**config.mk**
```make
export PLATFORM = ihp-sg13g2
export DESIGN_NAME = fft_peak_detector_flat
export DESIGN_NICKNAME = d
export VERILOG_FILES = /design/src/rtl/fft_peak_detector_if.sv /design/src/rtl/fft_peak_detector.sv /design/src/flat_wrapper.sv
export SDC_FILE = /design/constraint.sdc
export NUM_CORES = 1
export LEC_CHECK = 0
export BUFFER_PORTS_ARGS = -buffer_cell sg13g2_buf_4
export CAP_MARGIN = 25
export CORE_UTILIZATION = 60
export DETAILED_ROUTE_END_ITERATION = 12
export GPL_ROUTABILITY_DRIVEN = 1
export PLACE_DENSITY = 0.84
export SYNTH_ARGS = -nofsm -noshare
export SYNTH_HDL_FRONTEND = slang
export SYNTH_SLANG_ARGS = --single-unit
```
**constraint.sdc**
```tcl
create_clock -name clk -period 12.63 [get_ports clk]
set_input_delay 1.8945 -clock clk [delete_from_list [all_inputs] [get_ports clk]]
set_output_delay 1.8945 -clock clk [all_outputs]
set_load 0.02 [all_outputs]
```
**src/rtl/fft_peak_detector_if.sv**
```systemverilog
// Stream bundle between the FFT source, the peak detector and the result consumer.
// Handshake: a beat or result moves on a rising clk edge where valid && ready are both high;
// the sender holds data stable while valid=1 and ready=0, and ready never depends on valid.
interface fft_peak_detector_if #(
  parameter int DATA_W = 12,
  parameter int IDX_W  = 10
);
  logic                     source_valid;
  logic                     source_ready;
  logic                     source_sop;
  logic                     source_eop;
  logic [1:0]               source_error;
  logic signed [DATA_W-1:0] source_real;
  logic signed [DATA_W-1:0] source_imag;
  logic                     peak_valid;
  logic                     peak_ready;
  logic [IDX_W-1:0]         peak_bin;
  logic [2*DATA_W-1:0]      peak_power;
  logic                     frame_err;

  modport master (
    output source_valid, source_sop, source_eop, source_error, source_real, source_imag,
    output peak_ready,
    input  source_ready, peak_valid, peak_bin, peak_power, frame_err
  );

  modport slave (
    input  source_valid, source_sop, source_eop, source_error, source_real, source_imag,
    input  peak_ready,
    output source_ready, peak_valid, peak_bin, peak_power, frame_err
  );
endinterface

```
**src/rtl/fft_peak_detector.sv**
```systemverilog
// Per-frame peak finder on an FFT output stream: power = re^2+im^2 through a 2-stage
// pipeline, strict-greater running max over in-range bins, one result per good frame.
module fft_peak_detector #(
  parameter int DATA_W        = 12,
  parameter int FFT_PTS       = 1024,
  parameter int IDX_W         = 10,
  parameter int HALF_SPECTRUM = 1
) (
  input  logic                 clk,
  input  logic                 reset_n,
  fft_peak_detector_if.slave   bus,
  output logic [1:0]           o_dbg_state
);
  localparam int PW = 2 * DATA_W;
  localparam logic [IDX_W-1:0] LAST_BIN = IDX_W'(FFT_PTS - 1);
  localparam logic [IDX_W-1:0] HALF_TOP = IDX_W'(FFT_PTS / 2 - 1);

  typedef enum logic [1:0] {S_IDLE, S_ACC, S_DRAIN, S_HOLD} state_t;

  state_t           r_state, w_state_nx;
  logic [IDX_W-1:0] r_bin, w_bin_nx, w_cur_bin;
  logic             r_bad, w_bad_nx;
  logic             r_frame_err, w_err_nx;
  logic             r_drain, w_drain_nx;
  logic             w_ready, w_acc, w_beat_err, w_proc, w_last, w_in_range;

  logic [PW-1:0]    w_re_x, w_im_x, w_re2, w_im2;

  logic             r_s1_valid, r_s1_sop, r_s1_last, r_s1_inr;
  logic [IDX_W-1:0] r_s1_bin;
  logic [PW-1:0]    r_s1_re2, r_s1_im2;
  logic             r_s2_valid, r_s2_sop, r_s2_last, r_s2_inr;
  logic [IDX_W-1:0] r_s2_bin;
  logic [PW-1:0]    r_s2_pow;
  logic [PW-1:0]    r_max_pow, w_floor;
  logic [IDX_W-1:0] r_max_bin;
  logic             r_c_last, w_take;
  logic             r_peak_valid;
  logic [IDX_W-1:0] r_peak_bin;
  logic [PW-1:0]    r_peak_pow;

  assign w_ready    = (r_state == S_IDLE) || (r_state == S_ACC);
  assign w_acc      = bus.source_valid && w_ready;
  assign w_cur_bin  = bus.source_sop ? '0 : r_bin;
  assign w_beat_err = |bus.source_error;
  assign w_in_range = (HALF_SPECTRUM != 0) ? ((w_cur_bin != '0) && (w_cur_bin <= HALF_TOP)) : 1'b1;

  always_ff @(posedge clk or negedge reset_n) begin
    if (!reset_n) begin
      r_state     <= S_IDLE;
      r_bin       <= '0;
      r_bad       <= 1'b0;
      r_frame_err <= 1'b0;
      r_drain     <= 1'b0;
    end else begin
      r_state     <= w_state_nx;
      r_bin       <= w_bin_nx;
      r_bad       <= w_bad_nx;
      r_frame_err <= w_err_nx;
      r_drain     <= w_drain_nx;
    end
  end

  // A sop always restarts the frame at bin 0; only a clean eop on the last bin reaches DRAIN.
  always_comb begin
    w_state_nx = r_state;
    w_bin_nx   = r_bin;
    w_bad_nx   = r_bad;
    w_err_nx   = 1'b0;
    w_drain_nx = r_drain;
    w_proc     = 1'b0;
    w_last     = 1'b0;
    case (r_state)
      S_IDLE: begin
        if (w_acc && bus.source_sop) begin
          w_proc   = 1'b1;
          w_bin_nx = w_cur_bin + 1'b1;
          w_bad_nx = w_beat_err;
          if (bus.source_eop) begin
            w_err_nx   = 1'b1;
            w_state_nx = S_IDLE;
          end else begin
            w_state_nx = S_ACC;
          end
        end
      end
      S_ACC: begin
        if (w_acc) begin
          w_proc   = 1'b1;
          w_bin_nx = w_cur_bin + 1'b1;
          if (bus.source_sop) begin
            w_err_nx = 1'b1;
            w_bad_nx = w_beat_err;
            if (bus.source_eop) w_state_nx = S_IDLE;
          end else if (bus.source_eop) begin
            if ((w_cur_bin == LAST_BIN) && !r_bad && !w_beat_err) begin
              w_last     = 1'b1;
              w_drain_nx = 1'b0;
              w_state_nx = S_DRAIN;
            end else begin
              w_err_nx   = 1'b1;
              w_state_nx = S_IDLE;
            end
          end else if (w_cur_bin == LAST_BIN) begin
            w_err_nx   = 1'b1;
            w_state_nx = S_IDLE;
          end else begin
            w_bad_nx = r_bad || w_beat_err;
          end
        end
      end
      S_DRAIN: begin
        if (r_drain) w_state_nx = S_HOLD;
        else         w_drain_nx = 1'b1;
      end
      S_HOLD: begin
        if (r_peak_valid && bus.peak_ready) w_state_nx = S_IDLE;
      end
      default: w_state_nx = S_IDLE;
    endcase
  end

  // Sign-extend before multiplying so the square is formed at full 2*DATA_W width.
  assign w_re_x = {{DATA_W{bus.source_real[DATA_W-1]}}, bus.source_real};
  assign w_im_x = {{DATA_W{bus.source_imag[DATA_W-1]}}, bus.source_imag};
  assign w_re2  = w_re_x * w_re_x;
  assign w_im2  = w_im_x * w_im_x;

  always_ff @(posedge clk or negedge reset_n) begin
    if (!reset_n) begin
      r_s1_valid <= 1'b0; r_s1_sop <= 1'b0; r_s1_last <= 1'b0; r_s1_inr <= 1'b0;
      r_s1_bin   <= '0;   r_s1_re2 <= '0;   r_s1_im2  <= '0;
      r_s2_valid <= 1'b0; r_s2_sop <= 1'b0; r_s2_last <= 1'b0; r_s2_inr <= 1'b0;
      r_s2_bin   <= '0;   r_s2_pow <= '0;
    end else begin
      r_s1_valid <= w_proc;
      r_s1_sop   <= bus.source_sop;
      r_s1_last  <= w_last;
      r_s1_inr   <= w_in_range;
      r_s1_bin   <= w_cur_bin;
      r_s1_re2   <= w_re2;
      r_s1_im2   <= w_im2;
      r_s2_valid <= r_s1_valid;
      r_s2_sop   <= r_s1_sop;
      r_s2_last  <= r_s1_last;
      r_s2_inr   <= r_s1_inr;
      r_s2_bin   <= r_s1_bin;
      r_s2_pow   <= r_s1_re2 + r_s1_im2;
    end
  end

  // The sop beat compares against zero, so stale beats of a discarded frame never leak in.
  assign w_floor = r_s2_sop ? '0 : r_max_pow;
  assign w_take  = r_s2_valid && r_s2_inr && (r_s2_pow > w_floor);

  always_ff @(posedge clk or negedge reset_n) begin
    if (!reset_n) begin
      r_max_pow    <= '0;
      r_max_bin    <= '0;
      r_c_last     <= 1'b0;
      r_peak_valid <= 1'b0;
      r_peak_bin   <= '0;
      r_peak_pow   <= '0;
    end else begin
      r_c_last <= r_s2_valid && r_s2_last;
      if (w_take) begin
        r_max_pow <= r_s2_pow;
        r_max_bin <= r_s2_bin;
      end else if (r_s2_valid && r_s2_sop) begin
        r_max_pow <= '0;
        r_max_bin <= '0;
      end
      if (r_c_last) begin
        r_peak_valid <= 1'b1;
        r_peak_bin   <= r_max_bin;
        r_peak_pow   <= r_max_pow;
      end else if (r_peak_valid && bus.peak_ready) begin
        r_peak_valid <= 1'b0;
      end
    end
  end

  assign bus.source_ready = w_ready;
  assign bus.peak_valid   = r_peak_valid;
  assign bus.peak_bin     = r_peak_bin;
  assign bus.peak_power   = r_peak_pow;
  assign bus.frame_err    = r_frame_err;
  assign o_dbg_state      = r_state;
endmodule

```
**src/flat_wrapper.sv**
```systemverilog
// flat-port wrapper written by rule: the top's interface ports become plain ports
module fft_peak_detector_flat 
#(
  parameter int DATA_W        = 12,
  parameter int FFT_PTS       = 1024,
  parameter int IDX_W         = 10,
  parameter int HALF_SPECTRUM = 1
)
  (clk, reset_n, o_dbg_state, bus_source_valid, bus_source_sop, bus_source_eop, bus_source_error, bus_source_real, bus_source_imag, bus_peak_ready, bus_source_ready, bus_peak_valid, bus_peak_bin, bus_peak_power, bus_frame_err);
  fft_peak_detector_if #(.DATA_W(DATA_W), .IDX_W(IDX_W)) bus_i ();
  input  logic clk;
  input  logic reset_n;
  output logic [1:0] o_dbg_state;
  input wire logic [$bits(bus_i.source_valid)-1:0] bus_source_valid;
  input wire logic [$bits(bus_i.source_sop)-1:0] bus_source_sop;
  input wire logic [$bits(bus_i.source_eop)-1:0] bus_source_eop;
  input wire logic [$bits(bus_i.source_error)-1:0] bus_source_error;
  input wire logic [$bits(bus_i.source_real)-1:0] bus_source_real;
  input wire logic [$bits(bus_i.source_imag)-1:0] bus_source_imag;
  input wire logic [$bits(bus_i.peak_ready)-1:0] bus_peak_ready;
  output wire logic [$bits(bus_i.source_ready)-1:0] bus_source_ready;
  output wire logic [$bits(bus_i.peak_valid)-1:0] bus_peak_valid;
  output wire logic [$bits(bus_i.peak_bin)-1:0] bus_peak_bin;
  output wire logic [$bits(bus_i.peak_power)-1:0] bus_peak_power;
  output wire logic [$bits(bus_i.frame_err)-1:0] bus_frame_err;
  assign bus_i.source_valid = bus_source_valid;
  assign bus_i.source_sop = bus_source_sop;
  assign bus_i.source_eop = bus_source_eop;
  assign bus_i.source_error = bus_source_error;
  assign bus_i.source_real = bus_source_real;
  assign bus_i.source_imag = bus_source_imag;
  assign bus_i.peak_ready = bus_peak_ready;
  assign bus_source_ready = bus_i.source_ready;
  assign bus_peak_valid = bus_i.peak_valid;
  assign bus_peak_bin = bus_i.peak_bin;
  assign bus_peak_power = bus_i.peak_power;
  assign bus_frame_err = bus_i.frame_err;
  fft_peak_detector #(.DATA_W(DATA_W), .FFT_PTS(FFT_PTS), .IDX_W(IDX_W), .HALF_SPECTRUM(HALF_SPECTRUM)) u_core (.clk(clk), .reset_n(reset_n), .bus(bus_i), .o_dbg_state(o_dbg_state));
endmodule
```
==> results of run 1 <==
## worst paths after layout
path | to | slack, ns | depth (start not counted)
worst max-delay path | u_core.r_s1_re2[21] | 6.86 | 24
worst min-delay path | u_core.r_s2_bin[1] | 0.19 | 0
worst max register to register | u_core.r_s2_pow[22] | 9.03 | 22
worst min register to register | u_core.r_s2_bin[1] | 0.19 | 0
max in group asynchronous | u_core.r_s1_re2[15] | 9.83 | 6
min in group asynchronous | u_core.bus.peak_bin[3] | 1.74 | 1
## registers in the layout, summed over array words and instances (netlist names), 2 cells and up
register	flops
u_core.r_s2_bin	10
u_core.r_max_bin	10
u_core.r_s1_bin	10
u_core.r_s1_re2	22
u_core.r_s2_pow	24
u_core.bus.peak_bin	10
u_core.o_dbg_state	2
u_core.r_max_pow	24
u_core.r_s1_im2	22
u_core.bus.peak_power	24
u_core.r_bin	10
## cells by family after synthesis
logic type	synth area share, %
muxes	3.44
buffers and inverters	10.3
DFF	23.4
xor gates and xnor gates	15.0
AOI/OAI and AO/OA	21.0
and+or+nand+nor	27.0
## layer usage
layer	wire length (µm)	up-vias	part of all wire, %
Metal2	38200	9790	50
Metal5	128	-	0.17
Metal1	-	10685	-
Metal3	32400	1159	42
Metal4	6190	14	8.0
## synthesized netlist by cell type (all sizes together) (48+ instances only)
cell type / count
nor3: 76
and2: 79
xor2: 100
a21o: 54
nor2: 274
a221oi: 56
o21ai: 361
nor2b: 68
nand4: 48
a21oi: 226
buf: 344
dfrbpq: 181
nand2b: 88
inv: 131
nand3: 117
or2: 49
nand2: 338
xnor2: 291
a22oi: 104
mux2: 72
## per-stage QoR
stage          utilization, %  power (mW)  hold slack (ns)
2_1_floorplan               -        2.01            0.184
3_3_place_gp             59.7        2.14            0.185
3_5_place_dp             59.7        2.20            0.184
4_1_cts                  62.2        2.77            0.186
5_1_grt                  62.2        2.95            0.173
6_report                 62.2        2.78            0.189
## power by group through the flow
| stage | clock network [mW] | logic [mW] | registers [mW] |
|---|---|---|---|
| finish | 0.561 | 1.23 | 0.988 |
| global route | 0.590 | 1.36 | 0.994 |
| CTS | 0.563 | 1.22 | 0.987 |
| detailed placement | 0 | 1.21 | 0.992 |
| global placement | 0 | 1.16 | 0.988 |
| floorplan | 0 | 1.05 | 0.965 |
## cell type report
| cell class | instances | area (µm²) | area share [%] |
|---|---|---|---|
| Clock buffer | 49 | 1500 | 3.86 |
| Clock inverter | 11 | 59.9 | 0.154 |
| Inverter | 131 | 719 | 1.84 |
| Multi-Input combinational cell | 2472 | 25200 | 64.6 |
| Sequential cell | 181 | 8870 | 22.8 |
| Timing Repair Buffer | 292 | 2630 | 6.74 |
## worst max-delay path, cell delays in order
cell and delay (ns):
sg13g2_buf_4 0.07, sg13g2_buf_1 0.14, sg13g2_buf_1 0.19, sg13g2_nand2_1 0.15
sg13g2_o21ai_1 0.40, sg13g2_xor2_1 0.18, sg13g2_nor3_1 0.19, sg13g2_nor4_1 0.11
sg13g2_nor4_2 0.23, sg13g2_xor2_1 0.17, sg13g2_xnor2_1 0.18, sg13g2_a22oi_1 0.19
sg13g2_o21ai_1 0.08, sg13g2_and4_1 0.24, sg13g2_a21oi_2 0.09, sg13g2_o21ai_1 0.21
sg13g2_a221oi_1 0.14, sg13g2_or4_1 0.26, sg13g2_or2_1 0.14, sg13g2_a21o_1 0.13
sg13g2_a221oi_1 0.23, sg13g2_mux2_1 0.17, sg13g2_nand4_1 0.11, sg13g2_xnor2_1 0.11
==> qor.log, run 1 <==
INFO  outcome        outcome=finished with violations
INFO  outcome        failed_checks=max-fanout violations
INFO  finish         commonest_non_fill_non_tap_cell_in_the_layout=sg13g2_o21ai_1
INFO  placed_design  detailed_place.area=37400µm²
INFO  global_route   gr-usage-metal3=18.1%
INFO  die            initial_utilization=60.6%
INFO  pwr            power_per_cell_area=71.4nW/µm²
INFO  logic_synthesis most_used_dff_post_synth=sg13g2_dfrbpq_1
INFO  logic_synthesis post_synth_inst_count=3128
INFO  cts            cts-root-to-sink-buffers=3
INFO  logic_synthesis netlist_top_cells_area=sg13g2_dfrbpq_1 (23%), sg13g2_xnor2_1 (11%), sg13g2_o21ai_1 (8.6%), sg13g2_nand2_1 (6.4%), sg13g2_a21oi_1 (5.3%)
INFO  sta            max_slew_margin=79.0%
INFO  sta            report.final.setup_viol=0
INFO  sta            report.final.hold_viol_count=0
INFO  cts            clock-root-buffer=sg13g2_buf_8
INFO  pwr            combinational_share_of_power=44.3%
INFO  placed_design  numPlacedInstances=3076
INFO  cts            htree_num_levels=5
INFO  die            nWellTaps=0
INFO  cts            cts_resized=0
INFO  logic_synthesis yosys_warnings=1
INFO  hold_path      min-delay-path-class=reg -> reg
INFO  global_route   grt_antenna_before_repair=0
INFO  logic_synthesis average_instance_area_after_synthesis=12.1µm²
INFO  finish         post_layout_nonfiller_instances=3136
INFO  cts            cts.sink_count=181
INFO  cts            cts_setup_buffers=0
INFO  finish         final_layout_size_suffix_gt1_share=4.34%
INFO  placed_design  placement.io_buffers=70
INFO  die            die-area=82100µm²
INFO  global_route   grt_util_metal2=30.3%
INFO  cts            tritoncts.num_buffers=49
INFO  pwr            power.clock.fraction=20.2%
INFO  sta            report.final.slew_viol_count=0
INFO  die            core-area=62600µm²
INFO  drt            first_pass_iters=7
INFO  drt            drt-initial-drc-count=1695
INFO  drt            postRouteWirelength=76900µm
INFO  drt            routedWlPerCell=24.5µm
INFO  global_route   vias_in_the_first_global_route=20064
INFO  pwr            p_sw=970µW
INFO  global_route   globalRouteTotalUtil=12.0%
INFO  critical_path  critical_path.max_fanout=8
INFO  critical_path  r2r-start=u_core.r_s1_im2[3]
INFO  logic_synthesis synth_seq_area_share=23.4%
INFO  finish         synthToLayoutAreaGrowth=2.67%
INFO  cts            clock_tree_from_tritoncts=built
INFO  drt            ant_nets=0
INFO  pwr            total_internal_power=1.81mW
INFO  sta            fmaxAchievable=0.173GHz
INFO  sta            timing.clock.skew=0.0145ns
INFO  logic_synthesis synth_cell_type_count=36
INFO  placed_design  gp_congestion=0.513
INFO  sta            final_min_period_over_clock_period=45.7%
INFO  logic_synthesis yosys_register_bits=181
INFO  global_route   metal4_demand_to_capacity_share_in_global_routing=0.670%
INFO  flow_run       max_cap_violations=0
INFO  finish         finalInstanceArea=39000µm²
INFO  critical_path  startpoint=bus_source_real[1]
INFO  sta            final.setup.worst_slack=6.86ns
INFO  drt            routed-via-count=21648
INFO  finish         antenna_cells=0
INFO  cts            worstSkewPairLatency=0.38ns
INFO  sta            setup-tns-final=0ns
INFO  cts            cts_hold_buffers_added=0
INFO  finish         layout_common_cells=sg13g2_o21ai_1 (361), sg13g2_nand2_1 (334), sg13g2_xnor2_1 (291)
INFO  placed_design  dp_hpwl=61400µm
INFO  drt            route.detailed.vias_per_inst=6.90
INFO  pwr            total_leakage_power=1700nW
INFO  cts            clk_transition_reported_paths=0.03ns
INFO  finish         finalNetCount=3159
INFO  global_route   grt_start_max_net_pins=17
INFO  global_route   wire_length_of_the_first_global_routing_pass=124000µm
INFO  hold_path      min-delay-start=u_core.r_s1_bin[1]
INFO  critical_path  critPathCaptureType=register
INFO  critical_path  arrival=6.03ns
INFO  pwr            ir_worst_vdd=4.19mV
INFO  die            die_span_in_x=287µm
INFO  pwr            power_switching_share=34.9%
INFO  global_route   top_usage_layer=Metal2
INFO  sta            timing.final.crit_period=5.77ns
INFO  sta            worst_pin_slew=0.527ns
INFO  logic_synthesis area_leader_netlist=sg13g2_dfrbpq_1
INFO  finish         fillers=3325
INFO  die            top_level_ports=71
INFO  logic_synthesis synthesis.area=38000µm²
INFO  logic_synthesis synth.top_cell.area_share=23.4%
INFO  logic_synthesis syn-num-nets=3160
INFO  die            chipHeight=287µm
INFO  critical_path  critPathRequiredTime=12.88ns
INFO  sta            drv_fanout=1
INFO  placed_design  place_worst_setup_slack=6.56ns
INFO  drt            drc=0
INFO  critical_path  critPathKind=in -> reg
INFO  global_route   grt_overflow_total=0
INFO  die            rows=66
INFO  critical_path  startpoint_type=primary input
INFO  pwr            p_seq_share=35.5%
INFO  sta            unrepaired_setup_endpoints_after_global_routing=no
(Power assumes the default switching activity.)
==> run 2, diff against run 1 <==
==> constraint.sdc (replaced) <==
create_clock -name clk -period 6 [get_ports clk]
set_input_delay 0.9 -clock clk [delete_from_list [all_inputs] [get_ports clk]]
set_output_delay 0.9 -clock clk [all_outputs]
set_load 0.02 [all_outputs]
==> run 2 against run 1 <==
  * The flow still finishes with violations (max-fanout violations)
  * Routed wire length decreased by 0.14%
  * Largest cell class unchanged
  * Critical path depth unchanged
  * Die area unchanged
  * Largest power group unchanged
  * Sequential power increased by 110%
  * Non-clock buffer count increased by 2
  * Core utilization about the same
==> qor.log, run 2 (synthesis results as in run 1) <==
INFO  outcome        outcome=finished with violations
INFO  outcome        failed_checks=max-fanout violations
INFO  cts            cts_resized=0 [unchanged]
INFO  global_route   globalRouteTotalUtil=12.0% [+0.013 points]
INFO  placed_design  gp_congestion=0.514 [+0.23%]
INFO  pwr            p_seq_share=35.6% [about the same]
INFO  drt            drc=0 [unchanged]
INFO  cts            cts.sink_count=181 [unchanged]
INFO  finish         commonest_non_fill_non_tap_cell_in_the_layout=sg13g2_o21ai_1
INFO  cts            clock_tree_from_tritoncts=built
INFO  sta            fmaxAchievable=0.212GHz
INFO  die            initial_utilization=60.6% [unchanged]
INFO  die            rows=66 [unchanged]
INFO  drt            first_pass_iters=7 [unchanged]
INFO  sta            setup-tns-final=0ns [unchanged]
INFO  critical_path  startpoint_type=primary input
INFO  pwr            power_per_cell_area=150nW/µm² [+110%]
INFO  cts            htree_num_levels=5 [unchanged]
INFO  placed_design  dp_hpwl=61200µm [-0.40%]
INFO  global_route   vias_in_the_first_global_route=20176 [+0.56%]
INFO  cts            cts_hold_buffers_added=0 [unchanged]
INFO  pwr            total_leakage_power=1700nW [about the same]
INFO  drt            ant_nets=0 [unchanged]
INFO  cts            clk_transition_reported_paths=0.03ns [about the same]
INFO  pwr            power_switching_share=34.7% [-0.19 points]
INFO  critical_path  path_buf_inv=3 [unchanged]
INFO  critical_path  crit_path_max_incr_delay=0.38ns [-0.02 ns]
INFO  hold_path      min-delay-path-class=reg -> reg
INFO  cts            clock-root-buffer=sg13g2_buf_8
INFO  critical_path  critPathCaptureType=register
INFO  drt            route.detailed.vias_per_inst=6.91 [+0.16%]
INFO  finish         final_layout_size_suffix_gt1_share=4.33% [about the same]
INFO  placed_design  placement.io_buffers=70 [unchanged]
INFO  cts            cts-root-to-sink-buffers=3 [unchanged]
INFO  finish         layout_common_cells=sg13g2_o21ai_1 (361), sg13g2_nand2_1 (334), sg13g2_xnor2_1 (291)
INFO  critical_path  r2r-start=u_core.r_s1_im2[3]
INFO  global_route   grt_start_max_net_pins=17 [unchanged]
INFO  die            chipHeight=287µm [unchanged]
INFO  die            die-area=82100µm² [unchanged]
INFO  cts            tritoncts.num_buffers=49 [unchanged]
INFO  critical_path  arrival=4.96ns [-1.07 ns]
INFO  finish         finalNetCount=3161 [+0.063%]
INFO  pwr            power.clock.fraction=20.1% [about the same]
INFO  global_route   wire_length_of_the_first_global_routing_pass=123000µm [-0.29%]
INFO  sta            report.final.slew_viol_count=0 [unchanged]
INFO  pwr            total_internal_power=3.81mW [+110%]
INFO  critical_path  critical_path.max_fanout=8 [unchanged]
INFO  drt            drt-initial-drc-count=1829 [+7.9%]
INFO  global_route   grt_overflow_total=0 [unchanged]
INFO  sta            report.final.hold_viol_count=0 [unchanged]
INFO  finish         postLayoutCoreUtil=62.2% [about the same]
INFO  critical_path  worstSetupPathDepth=24 [unchanged]
INFO  sta            unrepaired_setup_endpoints_after_global_routing=no
INFO  drt            routedWlPerCell=24.5µm [-0.20%]
INFO  critical_path  cp_cell_sequence=buf_4, buf_1, buf_1, nand2_1, o21ai_1, xor2_1, nor3_1, nor4_1, nor4_2, xor2_1, xnor2_1, a22oi_1, o21ai_1, and4_1, a21oi_2, o21ai_1, a221oi_1, or4_1, or2_1, a21o_1, a221oi_1, mux2_1, nand4_1, xnor2_1
INFO  cts            worstSkewPairLatency=0.38ns [about the same]
INFO  critical_path  worst_path_most_repeated_cell=sg13g2_o21ai_1
INFO  die            die_span_in_x=287µm [unchanged]
INFO  critical_path  cp_slowest_cell=sg13g2_o21ai_1
INFO  sta            max_slew_margin=78.7% [-0.28 points]
INFO  die            nWellTaps=0 [unchanged]
INFO  die            top_level_ports=71 [unchanged]
INFO  sta            drv_fanout=1 [unchanged]
INFO  sta            timing.clock.skew=0.0140ns [-0.000419 ns]
INFO  critical_path  startpoint=bus_source_real[1]
INFO  drt            postRouteWirelength=76800µm [-0.14%]
INFO  drt            routed-via-count=21697 [+0.23%]
INFO  critical_path  setup.worst_path.end=u_core.r_s1_re2[21]
INFO  sta            report.final.setup_viol=0 [unchanged]
INFO  critical_path  critPathRequiredTime=6.24ns [-6.64 ns]
INFO  sta            final_min_period_over_clock_period=78.7%
INFO  critical_path  critPathKind=in -> reg
INFO  pwr            ir_worst_vdd=7.01mV [+67%]
INFO  critical_path  ff2ff_setup_slack=2.39ns [-6.64 ns]
INFO  finish         synthToLayoutAreaGrowth=2.71% [about the same]
INFO  sta            timing.final.crit_period=4.72ns
INFO  flow_run       max_cap_violations=0 [unchanged]
INFO  pwr            p_sw=2.02mW [+110%]
INFO  critical_path  crit-reg2reg-capture=u_core.r_s2_pow[22]
INFO  critical_path  worst-r2r-cell-count=22 [unchanged]
INFO  finish         antenna_cells=0 [unchanged]
INFO  global_route   grt_antenna_before_repair=0 [unchanged]
INFO  cts            cts_setup_buffers=0 [unchanged]
INFO  sta            worst_pin_slew=0.534ns [+0.00706 ns]
INFO  critical_path  path_delay_family=compound AO/OA/AOI/OAI gates
INFO  pwr            combinational_share_of_power=44.2% [about the same]
INFO  die            core-area=62600µm² [unchanged]
-- run 2: worst register-to-register path: cells and delay by family (launching register included) --
family | cells | stage delay [ns]
AOI/OAI and AO/OA | 15 | 2.10
and+or+nand+nor | 6 | 1.04
DFF | 1 | 0.22
xor gates and xnor gates | 1 | 0.11
-- run 2: final cells by class --
type	count	area (µm²)
Multi-Input combinational cell	2472	25200
Clock inverter	11	59.9
Clock buffer	49	1500
Inverter	131	719
Sequential cell	181	8870
Fill cell	3318	23600
Timing Repair Buffer	294	2640
-- run 2: metal layers --
metal / share of wire [%] / GRT usage (%) / vias up / wire [µm]
Metal5: 0.45 / 0.0508 / - / 342
Metal4: 7.8 / 0.445 / 39 / 5960
Metal3: 42 / 18.3 / 1190 / 32400
Metal2: 50 / 30.3 / 9809 / 38100
Metal1: - / - / 10659 / -
-- run 2: worst min-delay path by stage --
| stage | start | endpoint | slack [ns] | depth (start not counted) |
|---|---|---|---|---|
| 2_1_floorplan | u_core.r_s1_bin[0] | u_core.r_s2_bin[0] | 0.18 | 0 |
| 3_3_place_gp | u_core.r_s1_last | u_core.r_s2_last | 0.18 | 0 |
| 3_5_place_dp | u_core.r_s1_valid | u_core.r_s2_valid | 0.18 | 0 |
| 4_1_cts | u_core.r_s1_bin[7] | u_core.r_s2_bin[7] | 0.18 | 0 |
| 5_1_grt | u_core.r_s1_valid | u_core.r_s2_valid | 0.18 | 0 |
| 6_report | u_core.r_s1_sop | u_core.r_s2_sop | 0.19 | 0 |
-- run 2: power groups by stage --
stage	Sequential, mW	Clock, mW	Combinational (mW)
6_report	2.08	1.18	2.58
5_1_grt	2.09	1.24	2.86
4_1_cts	2.08	1.18	2.56
3_5_place_dp	2.09	0	2.53
3_3_place_gp	2.08	0	2.43
2_1_floorplan	2.03	0	2.21
-- run 2: metrics by stage --
step / setup slack [ns] / total power, mW / hold WS [ns] / area, µm² / cells
floorplan: 1.73 / 4.24 / 0.184 / 38000 / 3128
global placement: 1.17 / 4.51 / 0.184 / 37400 / 3078
detailed placement: 0.968 / 4.62 / 0.184 / 37400 / 3078
CTS: 1.34 / 5.82 / 0.183 / 39000 / 3138
global route: 0.928 / 6.19 / 0.178 / 39000 / 3138
finish: 1.28 / 5.84 / 0.186 / 39000 / 3138
